File: src/rtl/prefix_adder_pipe.sv
// Pipelined Kogge-Stone adder/subtractor with valid/ready on both sides.
// Register ranks are spread evenly across the prefix levels; the last rank holds the result.
module prefix_adder_pipe #(
  parameter int WIDTH  = 32,
  parameter int STAGES = 2,
  parameter int TAG_W  = 4
) (
  input  logic             clk,
  input  logic             rst_n,
  input  logic             in_valid,
  output logic             in_ready,
  input  logic [WIDTH-1:0] in_a,
  input  logic [WIDTH-1:0] in_b,
  input  logic             in_cin,
  input  logic             in_sub,
  input  logic [TAG_W-1:0] in_tag,
  output logic             out_valid,
  input  logic             out_ready,
  output logic [WIDTH-1:0] out_sum,
  output logic             out_cout,
  output logic             out_ovf,
  output logic [TAG_W-1:0] out_tag
);

  localparam int LEVELS = $clog2(WIDTH);
  localparam logic [WIDTH-1:0] ONES = '1;
  localparam int LAST = STAGES - 1;

  // Handshake state, one bit per rank (index 0 = rank 1).
  logic [STAGES-1:0] v_q, v_d, rdy, up_v, ld;

  // Data entering each combinational segment: index 0 comes from the ports,
  // index s>0 from the register rank in front of segment s.
  logic [WIDTH-1:0] sg_g   [STAGES];
  logic [WIDTH-1:0] sg_p   [STAGES];
  logic [WIDTH-1:0] sg_pin [STAGES];
  logic             sg_c0  [STAGES];
  logic [TAG_W-1:0] sg_tag [STAGES];
  logic [WIDTH-1:0] so_g   [STAGES];
  logic [WIDTH-1:0] so_p   [STAGES];

  logic [WIDTH-1:0] b_eff, g_init, p_init;
  logic             c0;

  always_comb begin
    b_eff  = in_sub ? ~in_b : in_b;
    c0     = in_sub | in_cin;
    g_init = in_a & b_eff;
    p_init = in_a ^ b_eff;
    // Carry-in becomes part of bit 0's generate, so the tree spans only WIDTH bits.
    g_init[0] = g_init[0] | (p_init[0] & c0);
  end

  assign sg_g[0]   = g_init;
  assign sg_p[0]   = {p_init[WIDTH-1:1], 1'b0};
  assign sg_pin[0] = p_init;
  assign sg_c0[0]  = c0;
  assign sg_tag[0] = in_tag;

  // A rank can take new data when it or any rank downstream of it is empty,
  // or the consumer is draining the output.
  for (genvar gi = 0; gi < STAGES; gi++) begin : g_ctrl
    if (gi == 0) begin : g_first
      assign up_v[gi] = in_valid;
    end else begin : g_next
      assign up_v[gi] = v_q[gi-1];
    end
    assign rdy[gi] = out_ready | ~(&v_q[STAGES-1:gi]);
    assign ld[gi]  = rdy[gi] & up_v[gi];
    assign v_d[gi] = rdy[gi] ? up_v[gi] : v_q[gi];
  end

  always_ff @(posedge clk) begin
    if (!rst_n) begin
      v_q <= '0;
    end else begin
      v_q <= v_d;
    end
  end

  for (genvar gi = 0; gi < STAGES; gi++) begin : g_seg
    localparam int LO = (gi * LEVELS) / STAGES;
    localparam int HI = ((gi + 1) * LEVELS) / STAGES;

    logic [WIDTH-1:0] acc_g, acc_p;

    // Prefix levels LO+1..HI; level k+1 combines each bit with the group 2^k below it.
    always_comb begin
      acc_g = sg_g[gi];
      acc_p = sg_p[gi];
      for (int k = LO; k < HI; k++) begin
        acc_g = acc_g | (acc_p & (acc_g << (1 << k)));
        acc_p = acc_p & ((acc_p << (1 << k)) | ~(ONES << (1 << k)));
      end
    end

    assign so_g[gi] = acc_g;
    assign so_p[gi] = acc_p;

    if (gi < LAST) begin : g_mid
      logic [WIDTH-1:0] g_q, g_d, p_q, p_d, pin_q, pin_d;
      logic             c0_q, c0_d;
      logic [TAG_W-1:0] tag_q, tag_d;

      always_comb begin
        g_d   = g_q;
        p_d   = p_q;
        pin_d = pin_q;
        c0_d  = c0_q;
        tag_d = tag_q;
        if (ld[gi]) begin
          g_d   = acc_g;
          p_d   = acc_p;
          pin_d = sg_pin[gi];
          c0_d  = sg_c0[gi];
          tag_d = sg_tag[gi];
        end
      end

      always_ff @(posedge clk) begin
        g_q   <= g_d;
        p_q   <= p_d;
        pin_q <= pin_d;
        c0_q  <= c0_d;
        tag_q <= tag_d;
      end

      assign sg_g[gi+1]   = g_q;
      assign sg_p[gi+1]   = p_q;
      assign sg_pin[gi+1] = pin_q;
      assign sg_c0[gi+1]  = c0_q;
      assign sg_tag[gi+1] = tag_q;
    end
  end

  logic [WIDTH-1:0] fin_g, carries;
  logic [WIDTH-1:0] out_sum_q, out_sum_d;
  logic             out_cout_q, out_cout_d, out_ovf_q, out_ovf_d;
  logic [TAG_W-1:0] out_tag_q, out_tag_d;

  // Final group generates are the carries out of each bit.
  assign fin_g   = so_g[LAST];
  assign carries = {fin_g[WIDTH-2:0], sg_c0[LAST]};

  always_comb begin
    out_sum_d  = out_sum_q;
    out_cout_d = out_cout_q;
    out_ovf_d  = out_ovf_q;
    out_tag_d  = out_tag_q;
    if (ld[LAST]) begin
      out_sum_d  = sg_pin[LAST] ^ carries;
      out_cout_d = fin_g[WIDTH-1];
      out_ovf_d  = fin_g[WIDTH-1] ^ fin_g[WIDTH-2];
      out_tag_d  = sg_tag[LAST];
    end
  end

  always_ff @(posedge clk) begin
    if (!rst_n) begin
      out_sum_q  <= '0;
      out_cout_q <= 1'b0;
      out_ovf_q  <= 1'b0;
      out_tag_q  <= '0;
    end else begin
      out_sum_q  <= out_sum_d;
      out_cout_q <= out_cout_d;
      out_ovf_q  <= out_ovf_d;
      out_tag_q  <= out_tag_d;
    end
  end

  assign in_ready  = rdy[0];
  assign out_valid = v_q[LAST];
  assign out_sum   = out_sum_q;
  assign out_cout  = out_cout_q;
  assign out_ovf   = out_ovf_q;
  assign out_tag   = out_tag_q;

endmodule

File: config.mk
export PLATFORM = asap7
export DESIGN_NAME = prefix_adder_pipe
export DESIGN_NICKNAME = d
export VERILOG_FILES = /design/src/rtl/prefix_adder_pipe.sv
export SDC_FILE = /design/constraint.sdc
export NUM_CORES = 1
export LEC_CHECK = 0
export ABC_AREA = 1
export BUFFER_PORTS_ARGS = -buffer_cell BUFx2_ASAP7_75t_R
export CAP_MARGIN = 20
export CORE_ASPECT_RATIO = 0.7
export CORE_MARGIN = 1.5
export CORE_UTILIZATION = 59
export CORNER = TC
export DETAILED_ROUTE_END_ITERATION = 8
export PLACE_DENSITY = 0.83
export SYNTH_ARGS = -nofsm -noshare
export SYNTH_HDL_FRONTEND = slang
export SYNTH_SLANG_ARGS = --single-unit
File: constraint.sdc
# times in ps, capacitances in fF
create_clock -name clk -period 320 [get_ports clk]
set_input_delay 32 -clock clk [delete_from_list [all_inputs] [get_ports clk]]
set_output_delay 32 -clock clk [all_outputs]
set_load 2 [all_outputs]
# Word level (Yosys, flattened, before mapping)
# Index checks and enable logic that the tools add are counted.
totals:
  register_bits: 141
  inputBits: 74
  output_inout_bits: 40
op_classes:
  muxes: 1
  n_bitwise: 28
  reduce_logical: 1
ops:
  columns: ["cell", "count"]
  rows:
  - ["AND 32 bit", 10]
  - ["OR 32 bit", 5]
  - ["bitwise XOR 32 bit", 2]
  - ["2-to-1 mux 32 bit", 1]
  - ["NOT 32 bit", 1]
  - ["OR 1 bit", 4]
  - ["AND 1 bit", 3]
  - ["NOT 1 bit", 2]
  - ["AND reduction 2 bit", 1]
  - ["bitwise XOR 1 bit", 1]

# Longest topological paths before layout
# Gate-level depths: netlist of the first run.
depth:
  word_depth: 9
  ltp_mapped: 9

# Least setup slack after synthesis of the first run
# OpenSTA, ideal clock, no wires.
synth_path:
  kind: "flip-flop to flip-flop"
  from: "register v_q[1]"
  to: "register g_seg[0].g_mid.p_q[19]"
  setup_ps: 20.9
  t_arrival_ps: 219.7
  required_ps: 299.1
  path_slack_ps: 79.4
  stages_incl_launch_ff: 8
  path_buffers: 2
  synth_period_minus_slack_ps: 240.6
  path_cell_list: "DFFHQNx1 NOR2x2 NAND2x2 NAND2x2 BUFx6f BUFx6f OR3x1 OAI22x1"
synth_via:
  elab_chain_cells: 4
synth_rtl:
  columns: ["item", "line_no", "text"]
  rows:
  - ["start, declared", "30", "logic [STAGES-1:0] v_q, v_d, rdy, up_v, ld;"]
  - ["start signal, assigned", "77", "v_q <= v_d;"]
  - ["AND reduction 2 bit", "68", "assign rdy[gi] = out_ready | ~(&v_q[STAGES-1:gi]);"]
  - ["NOT 1 bit", "68", null]
  - ["OR 1 bit", "68", null]
  - ["net in_ready", "11", "output logic in_ready,"]
  - ["AND 1 bit", "69", "assign ld[gi] = rdy[gi] & up_v[gi];"]
  - ["end signal, assigned", "122", "p_q <= p_d;"]
  - ["end, declared", "101", "logic [WIDTH-1:0] g_q, g_d, p_q, p_d, pin_q, pin_d;"]
# The timed path passes the listed nets, and every way through them passes these cells.
# A chain may end at the register's enable or synchronous reset.

# Worst setup path after layout of the first run
layout_path:
  from: "register v_q[1]"
  to: "register g_seg[0].g_mid.g_q[13]"
layout_via:
  elab_chain_cells: 4
layout_rtl:
  columns: ["item", "line_no", "text"]
  rows:
  - ["AND reduction 2 bit", "68", null]
  - ["NOT 1 bit", "68", null]
  - ["OR 1 bit", "68", null]
  - ["AND 1 bit", "69", null]
  - ["end signal, assigned", "121", "g_q <= g_d;"]
  - ["end, declared", "101", null]
# No other way between the ends.

==> results of run 1 <==
cell families (layout without fill, tap and decap cells):
group,count (synthesis),count (layout),synth area share
buffers and inverters,178,342,0.0846
xor gates and xnor gates,79,79,0.109
AOI/OAI and AO/OA,300,300,0.287
and+or+nand+nor,223,223,0.174
DFF,137,137,0.343
adders and majority gates,1,1,0.00113
synthesized netlist by cell type (3+ instances only):
master	count
NOR2x1	92
NAND2x2	4
INVx1	143
BUFx2	17
AO21x1	68
DFFHQNx1	137
OAI22x1	27
XNOR2x1	3
BUFx3	6
NAND2x1	75
OA21x2	31
OA211x2	7
BUFx12f	3
OAI21x1	79
BUFx4f	3
BUFx6f	4
NAND3x1	4
XOR2x2	46
AOI21x1	84
OR3x1	12
AND2x2	22
XNOR2x2	28
OR2x2	9
where the power goes:
part / leakage (nW) / total [W] / internal (W) / switching (W)
clock network: 7.54 / 0.000510 / 0.000304 / 0.000206
registers: 31.1 / 0.000664 / 0.000607 / 0.0000572
logic: 67.6 / 0.000496 / 0.000219 / 0.000276
total: 106 / 0.00167 / 0.00113 / 0.000539
metrics by stage:
stage                     hold slack [ps]  setup slack, ps   util
after floorplan                      40.2             79.4      -
after global placement               52.6             56.7  0.644
after detailed placement             53.1             52.5  0.644
after CTS                           0.278             40.6  0.681
after global routing                0.219             28.6  0.686
final                                1.61             37.8  0.686
path summary, 6_finish.rpt:
check,from,end,cells past startpoint
worst min-delay path,in_a[14],g_seg[0].g_mid.g_q[15],5
worst max register to register,v_q[1],g_seg[0].g_mid.g_q[13],7
worst max-delay path,v_q[1],g_seg[0].g_mid.g_q[13],7
worst min register to register,out_tag[1],out_tag[1],1
cell type report:
cell class,count,share of cell area
Clock buffer,24,0.0344
Sequential cell,137,0.300
Tap cell,86,0.0188
Clock inverter,8,0.00503
Inverter,145,0.0480
Timing Repair Buffer,165,0.0942
Multi-Input combinational cell,603,0.500
worst reg2reg max path: cells and delay by family (launching register included):
kind / cells / stage delay [ps]
flops: 1 / 62
buf+inv: 2 / 118
compound gates: 1 / 13
simple gates: 4 / 81
sequential cells by signal, indices dropped and copies added, names as in the netlist:
name,cells
v_q,2
out_cout,1
out_sum,32
g_seg.g_mid.c0_q,1
g_seg.g_mid.tag_q,4
g_seg.g_mid.pin_q,32
out_ovf,1
out_tag,4
g_seg.g_mid.p_q,28
g_seg.g_mid.g_q,32
routing by layer:
layer | part of all wire | routed length [um] | global-route usage | up-vias
M7 | 0 | 0 | 0 | -
M6 | 0 | 0 | 0 | 0
M5 | 0.022 | 52 | 0.0213 | 0
M4 | 0.16 | 359 | 0.0415 | 51
M3 | 0.37 | 860 | 0.146 | 542
M2 | 0.45 | 1040 | 0.275 | 4235
M1 | - | - | - | 3241
what timing repair did:
action	in CTS	in global routing
hold buffers	28	12
resized for setup	0	0
setup buffers	0	0
endpoints found under the setup margin	0	0
endpoints found under the hold margin	25	12
==> impl_summary.log, run 1 <==
INFO  metric start_kind = flop
INFO  metric placed_cell_areas = 125 um^2
INFO  metric cp.required = 395 ps
INFO  metric starting_density = 0.599
INFO  metric detail-route-antenna-nets = 0
INFO  metric critical_path.endpoint_type = flop
INFO  metric finish.cell_count_without_fillers = 1168
INFO  metric insertion_delay = slightly below 90 ps
INFO  metric placed_cells_incl_taps = about 1100
INFO  metric library_cells_used_by_synthesis = 33
INFO  metric multi_input_comb_area = between 60 and 70 um^2
INFO  metric area.sequential = about 40 um^2
INFO  metric max_freq = about 3500 MHz
INFO  metric worstPathArrival = roughly 360 ps
INFO  metric worst_path_max_delay_cell = DFFHQNx1
INFO  metric numCtsBuffers = 17
INFO  metric worstPathCellList = NOR2x2 > NAND2x2 > NAND2x2 > BUFx10 > BUFx3 > NAND2x1 > OAI21x1
INFO  metric synth_fp_nets = a little under 1000
INFO  metric die_height = ~15 um
INFO  metric core_region_area = around 190 um^2
INFO  metric report.final.slew_viol_count = 0
INFO  metric ff2ff_setup_slack = approximately 38 ps
INFO  metric cpMostUsedCell = NAND2x2
INFO  metric crit_path_max_incr_delay = ~62 ps
INFO  metric pin_count_of_the_biggest_net_entering_global_routing = 69
INFO  metric cp_max_fo = 68
INFO  metric diodes = 0
INFO  metric clock_tree_from_tritoncts = built
INFO  metric clk_pin_slew = about 15 ps
INFO  metric gp_congestion = between 0.5 and 0.6
INFO  metric path_class = reg2reg
INFO  metric syn2layout_area_growth = 14.5%
INFO  metric yosys.area.top_type = DFFHQNx1
INFO  metric synth_top_cell_area_share = 0.343
INFO  metric wire_length_reported_by_the_detailed_router = 2320 um
INFO  metric share_of_post_route_cells_with_drive_strength_above_1 = 0.324
INFO  metric post_synth_design_cell_area = roughly 120 um^2
INFO  metric die_area = between 200 and 300 um^2
INFO  metric die_width = roughly 20 um
INFO  metric yosysWarnings = 1
INFO  metric final_tns_setup = 0 ps
INFO  metric cp_num_buf_inv = 2
INFO  metric syn-mean-instance-area = ~0.13 um^2
INFO  metric rsz0062_at_grt = no
INFO  metric fill_cells = 994
INFO  metric clock_tree.htree_level_count = 4
INFO  metric layout_commonest_cell = BUFx2
INFO  metric drv_cap = 0
INFO  metric final_nets = ~1100
INFO  metric synth_top_cells_by_area = DFFHQNx1, AOI21x1, OAI21x1, NOR2x1, XOR2x2
INFO  metric cpLargestDelayFamily = buffers and inverters
INFO  metric total_global_route_track_usage = 0.0979
INFO  metric placement_rows = 43
INFO  metric post_route_cell_area = ~130 um^2
INFO  metric post-layout-total-power = 0.00167 W
INFO  metric placement.io_buffers = approximately 110
INFO  metric yosys_most_used_dff = DFFHQNx1
INFO  metric drt-wirelength-per-cell = just under 2 um
INFO  metric vdd.ir_drop.worst = between 5 and 6 mV
INFO  metric routed-via-count = between 8000 and 9000
INFO  metric grt_first_pass_wirelength = approximately 3600 um
INFO  metric root_buffer = BUFx4
INFO  metric cts_buffer_depth = 2
INFO  metric avgViaCountPerCell = between 6 and 7
INFO  metric power.density_cell_area = roughly 13000 nW/um^2
INFO  metric drtPass1Iterations = 3
INFO  metric grt_remaining_overflow = 0
INFO  metric numClockSinks = around 140
INFO  metric final_period_minus_worst_setup_slack = 282 ps
INFO  metric skew = roughly 8.7 ps
INFO  metric report.final.setup_viol = 0
INFO  metric drt_drc_violations_left = 0
INFO  metric layout_worst_path_cycle_share = 0.882
INFO  metric status = completed
INFO  metric ys_ff_latch = 137
INFO  metric async_reset_ff_frac = 0
INFO  metric hold_class = in2reg
INFO  metric syn_inst = a little over 900
INFO  metric io-pin-count = roughly 110
INFO  metric mostFrequentLayoutCells = BUFx2, INVx1, DFFHQNx1
INFO  metric dp_hpwl = 1850 um
INFO  metric drt_first_iter_violations = 146
INFO  metric max_slew.worst_pin.slew = roughly 160 ps
INFO  metric synth.yosys.seq_area_share = 0.343
INFO  metric max-slew-margin-rel = 0.510
INFO  metric report.final.hold_viol_count = 0
INFO  metric via_count_of_the_first_global_routing_pass = about 7000
INFO  metric leakage_power_figure = 106 nW
No activity file was read; power rests on OpenSTA's default activity.
==> inputs of run 2 (changes only) <==
--- a/config.mk
+++ b/config.mk
@@ -11,3 +11,2 @@
 export CORE_ASPECT_RATIO = 0.7
-export CORE_MARGIN = 1.5
 export CORE_UTILIZATION = 59
==> constraint.sdc (replaced) <==
# times in ps, capacitances in fF
create_clock -name clk -period 320 [get_ports clk]
set_input_delay 64 -clock clk [delete_from_list [all_inputs] [get_ports clk]]
set_output_delay 64 -clock clk [all_outputs]
set_load 2 [all_outputs]
==> run 2 against run 1 <==
Effect of this change: the flow now finishes with violations (setup timing); sequential share of layout area grew 0.49 points; first-iteration DRC count increased by 13%; register-to-register slack worse by 47 ps; total power shrank 0.54%; critical path depth unchanged; setup slack worse by 47 ps; non-clock buffer count fell by 34; critical endpoint is now g_seg[0].g_mid.p_q[25]; largest cell class unchanged; highest routed layer is now M6.
==> impl_summary.log, run 2 (synthesis results as in run 1) <==
INFO  metric status = finished, violations left (was completed)
INFO  metric failed_checks = setup timing
INFO  metric post_cts_resized = 0 (unchanged)
INFO  metric diodes = 0 (unchanged)
INFO  metric cp_num_buf_inv = 1 (was 2)
INFO  metric core_region_area = 194 um^2 (unchanged)
INFO  metric placed_cells_incl_taps = 1098 (was 1096)
INFO  metric grt_first_pass_wirelength = 3480 um (was 3590 um)
INFO  metric layout_worst_path_cycle_share = 1.03 (was 0.882)
INFO  metric post-cts-setup-buffer-count = 0 (unchanged)
INFO  metric wl_m2 = 1010 um (was 1040 um)
INFO  metric die_width = 18.8 um (was 19.8 um)
INFO  metric m3WireLength = 809 um (was 860 um)
INFO  metric avgViaCountPerCell = 6.87 (was 6.91)
INFO  metric max_slew.worst_pin.slew = 197 ps (was 157 ps)
INFO  metric cp.required = 394 ps (was 395 ps)
INFO  metric final_nets = 1109 (was 1143)
INFO  metric cpLargestDelayFamily = simple AND/OR/NAND/NOR gates (was buffers and inverters)
INFO  metric power.density_cell_area = 12700 nW/um^2 (was 12500 nW/um^2)
INFO  metric drtPass1Iterations = 4 (was 3)
INFO  metric multi_input_comb_area = 66.6 um^2 (unchanged)
INFO  metric hold_class = in2reg (unchanged)
INFO  metric path_class = reg2reg (unchanged)
INFO  metric post-layout-total-power = 0.00166 W (was 0.00167 W)
INFO  metric layout_commonest_cell = INVx1 (was BUFx2)
INFO  metric start_kind = flop (unchanged)
INFO  metric grt_remaining_overflow = 0 (unchanged)
INFO  metric total_global_route_track_usage = 0.107 (was 0.0979)
INFO  metric worstPathCellList = NOR2x2 > NAND2x2 > NAND2x2 > BUFx24 > NOR2x1 > NAND2x2 > OAI22x1 (was NOR2x2 > NAND2x2 > NAND2x2 > BUFx10 > BUFx3 > NAND2x1 > OAI21x1)
INFO  metric placement_rows = 43 (unchanged)
INFO  metric total_switching_power = 0.000524 W (was 0.000539 W)
INFO  metric wire_length_reported_by_the_detailed_router = 2200 um (was 2320 um)
INFO  metric clock_tree_from_tritoncts = built (unchanged)
INFO  metric finish.cell_count_without_fillers = 1134 (was 1168)
INFO  metric gp_congestion = 0.559 (was 0.566)
INFO  metric final_tns_setup = -22.4 ps (was 0 ps)
INFO  metric area.sequential = 39.9 um^2 (unchanged)
INFO  metric max_freq = 3040 MHz (was 3540 MHz)
INFO  metric worstPathArrival = 404 ps (was 357 ps)
INFO  metric rsz0062_at_grt = no (unchanged)
INFO  metric cpMostUsedCell = NAND2x2 (unchanged)
INFO  metric fill_cells = 1014 (was 994)
INFO  metric final_period_minus_worst_setup_slack = 329 ps (was 282 ps)
INFO  metric crit_path_max_incr_delay = 61 ps (was 62 ps)
INFO  metric root_buffer = BUFx4 (unchanged)
INFO  metric timing.final.ws_setup = -9.31 ps (was 37.8 ps)
INFO  metric dr_wl_m4 = 346 um (was 359 um)
INFO  metric io-pin-count = 114 (unchanged)
INFO  metric syn2layout_area_growth = 12.7% (was 14.5%)
INFO  metric power.share.sequential = 0.400 (was 0.398)
INFO  metric starting_density = 0.599 (unchanged)
INFO  metric leakage_power_figure = 104 nW (was 106 nW)
INFO  metric pin_count_of_the_biggest_net_entering_global_routing = 98 (was 69)
INFO  metric power_switching_share = 0.316 (was 0.323)
INFO  metric internal-power = 0.00114 W (was 0.00113 W)
INFO  metric share_of_post_route_cells_with_drive_strength_above_1 = 0.302 (was 0.324)
INFO  metric report.final.slew_viol_count = 0 (unchanged)
INFO  metric hold_buffers = 0 (was 28)
INFO  metric via_count_of_the_first_global_routing_pass = 6970 (was 7044)
INFO  metric numClockSinks = 137 (unchanged)
INFO  metric cp_max_fo = 97 (was 68)
INFO  metric vdd.ir_drop.worst = 4.64 mV (was 5.37 mV)
INFO  metric comb_power_share = 0.292 (was 0.297)
INFO  metric die_height = 13.8 um (was 14.8 um)
INFO  metric drt-wirelength-per-cell = 1.94 um (was 1.98 um)
INFO  metric max-slew-margin-rel = 0.383 (was 0.510)
INFO  metric skew = 5.01 ps (was 8.68 ps)
INFO  metric insertion_delay = 83 ps (was 87 ps)
INFO  metric power.share.clock = 0.307 (was 0.306)
INFO  metric drv_cap = 0 (unchanged)
INFO  metric worst_path_max_delay_cell = DFFHQNx1 (unchanged)
INFO  metric die_area = 258 um^2 (was 292 um^2)
INFO  metric mostFrequentLayoutCells = INVx1, DFFHQNx1, BUFx2 (was BUFx2, INVx1, DFFHQNx1)
INFO  metric drt_drc_violations_left = 0 (unchanged)
INFO  metric dp_hpwl = 1780 um (was 1850 um)
INFO  metric clk_pin_slew = 14 ps (was 15 ps)
INFO  metric cts_buffer_depth = 2 (unchanged)
INFO  metric report.final.hold_viol_count = 0 (unchanged)
INFO  metric drt_first_iter_violations = 165 (was 146)
INFO  metric detail-route-antenna-nets = 0 (unchanged)
INFO  metric critical_path.endpoint_type = flop (unchanged)
INFO  metric numCtsBuffers = 17 (unchanged)
INFO  metric routed-via-count = 7790 (was 8069)
INFO  metric report.final.setup_viol = 3 (was 0)
INFO  metric clock_tree.htree_level_count = 4 (unchanged)
INFO  metric placement.io_buffers = 113 (unchanged)
## run 2: final timing paths
check,end,cells past startpoint,slack (ps),from
worst max-delay path,g_seg[0].g_mid.p_q[25],7,-9,v_q[1]
worst max register to register,g_seg[0].g_mid.p_q[25],7,-9,v_q[1]
worst min-delay path,g_seg[0].g_mid.pin_q[0],4,15,in_a[0]
worst min register to register,out_tag[2],1,53,out_tag[2]
## run 2: stage by stage
| step | utilization | instance area [um^2] | hold slack (ps) | setup slack [ps] |
|---|---|---|---|---|
| finish | 0.675 | 131 | 14.8 | -9.31 |
| global route | 0.675 | 131 | 10.2 | 1.43 |
| CTS | 0.674 | 131 | 0.813 | 8.15 |
| detailed placement | 0.646 | 126 | 52.6 | 31.1 |
| global placement | 0.646 | 126 | 52.6 | 34.0 |
| floorplan | - | 116 | 51.2 | 62.4 |
## run 2: cell type report
cell class,count,share of cell area
clock inverters,3,0.00189
flip-flops and latches,137,0.305
multi-input cells,603,0.508
inverters,145,0.0488
clock buffers,29,0.0385
repair buffers,131,0.0792
well taps,86,0.0191
## run 2: layer usage
metal	share of wire	track usage	vias to the layer above
M3	0.37	0.154	504
M1	-	-	3172
M5	0.015	0.0188	2
M7	0	0	-
M4	0.16	0.0528	42
M6	0.00045	0	0
M2	0.46	0.309	4070
## run 2: tightest hold or removal path: cells and delay by family
kind / cells / cell delay [ps]
and+or+nand+nor: 1 / 13
AOI/OAI and AO/OA: 1 / 8
buffers and inverters: 2 / 24
## run 2: power groups by stage
stage,clock network [W],registers (W),logic [W]
after global routing,0.000528,0.000668,0.000511
after CTS,0.000511,0.000664,0.000485
after detailed placement,0,0.000678,0.000484
final,0.000510,0.000665,0.000486
after global placement,0,0.000678,0.000480
after floorplan,0,0.000669,0.000411
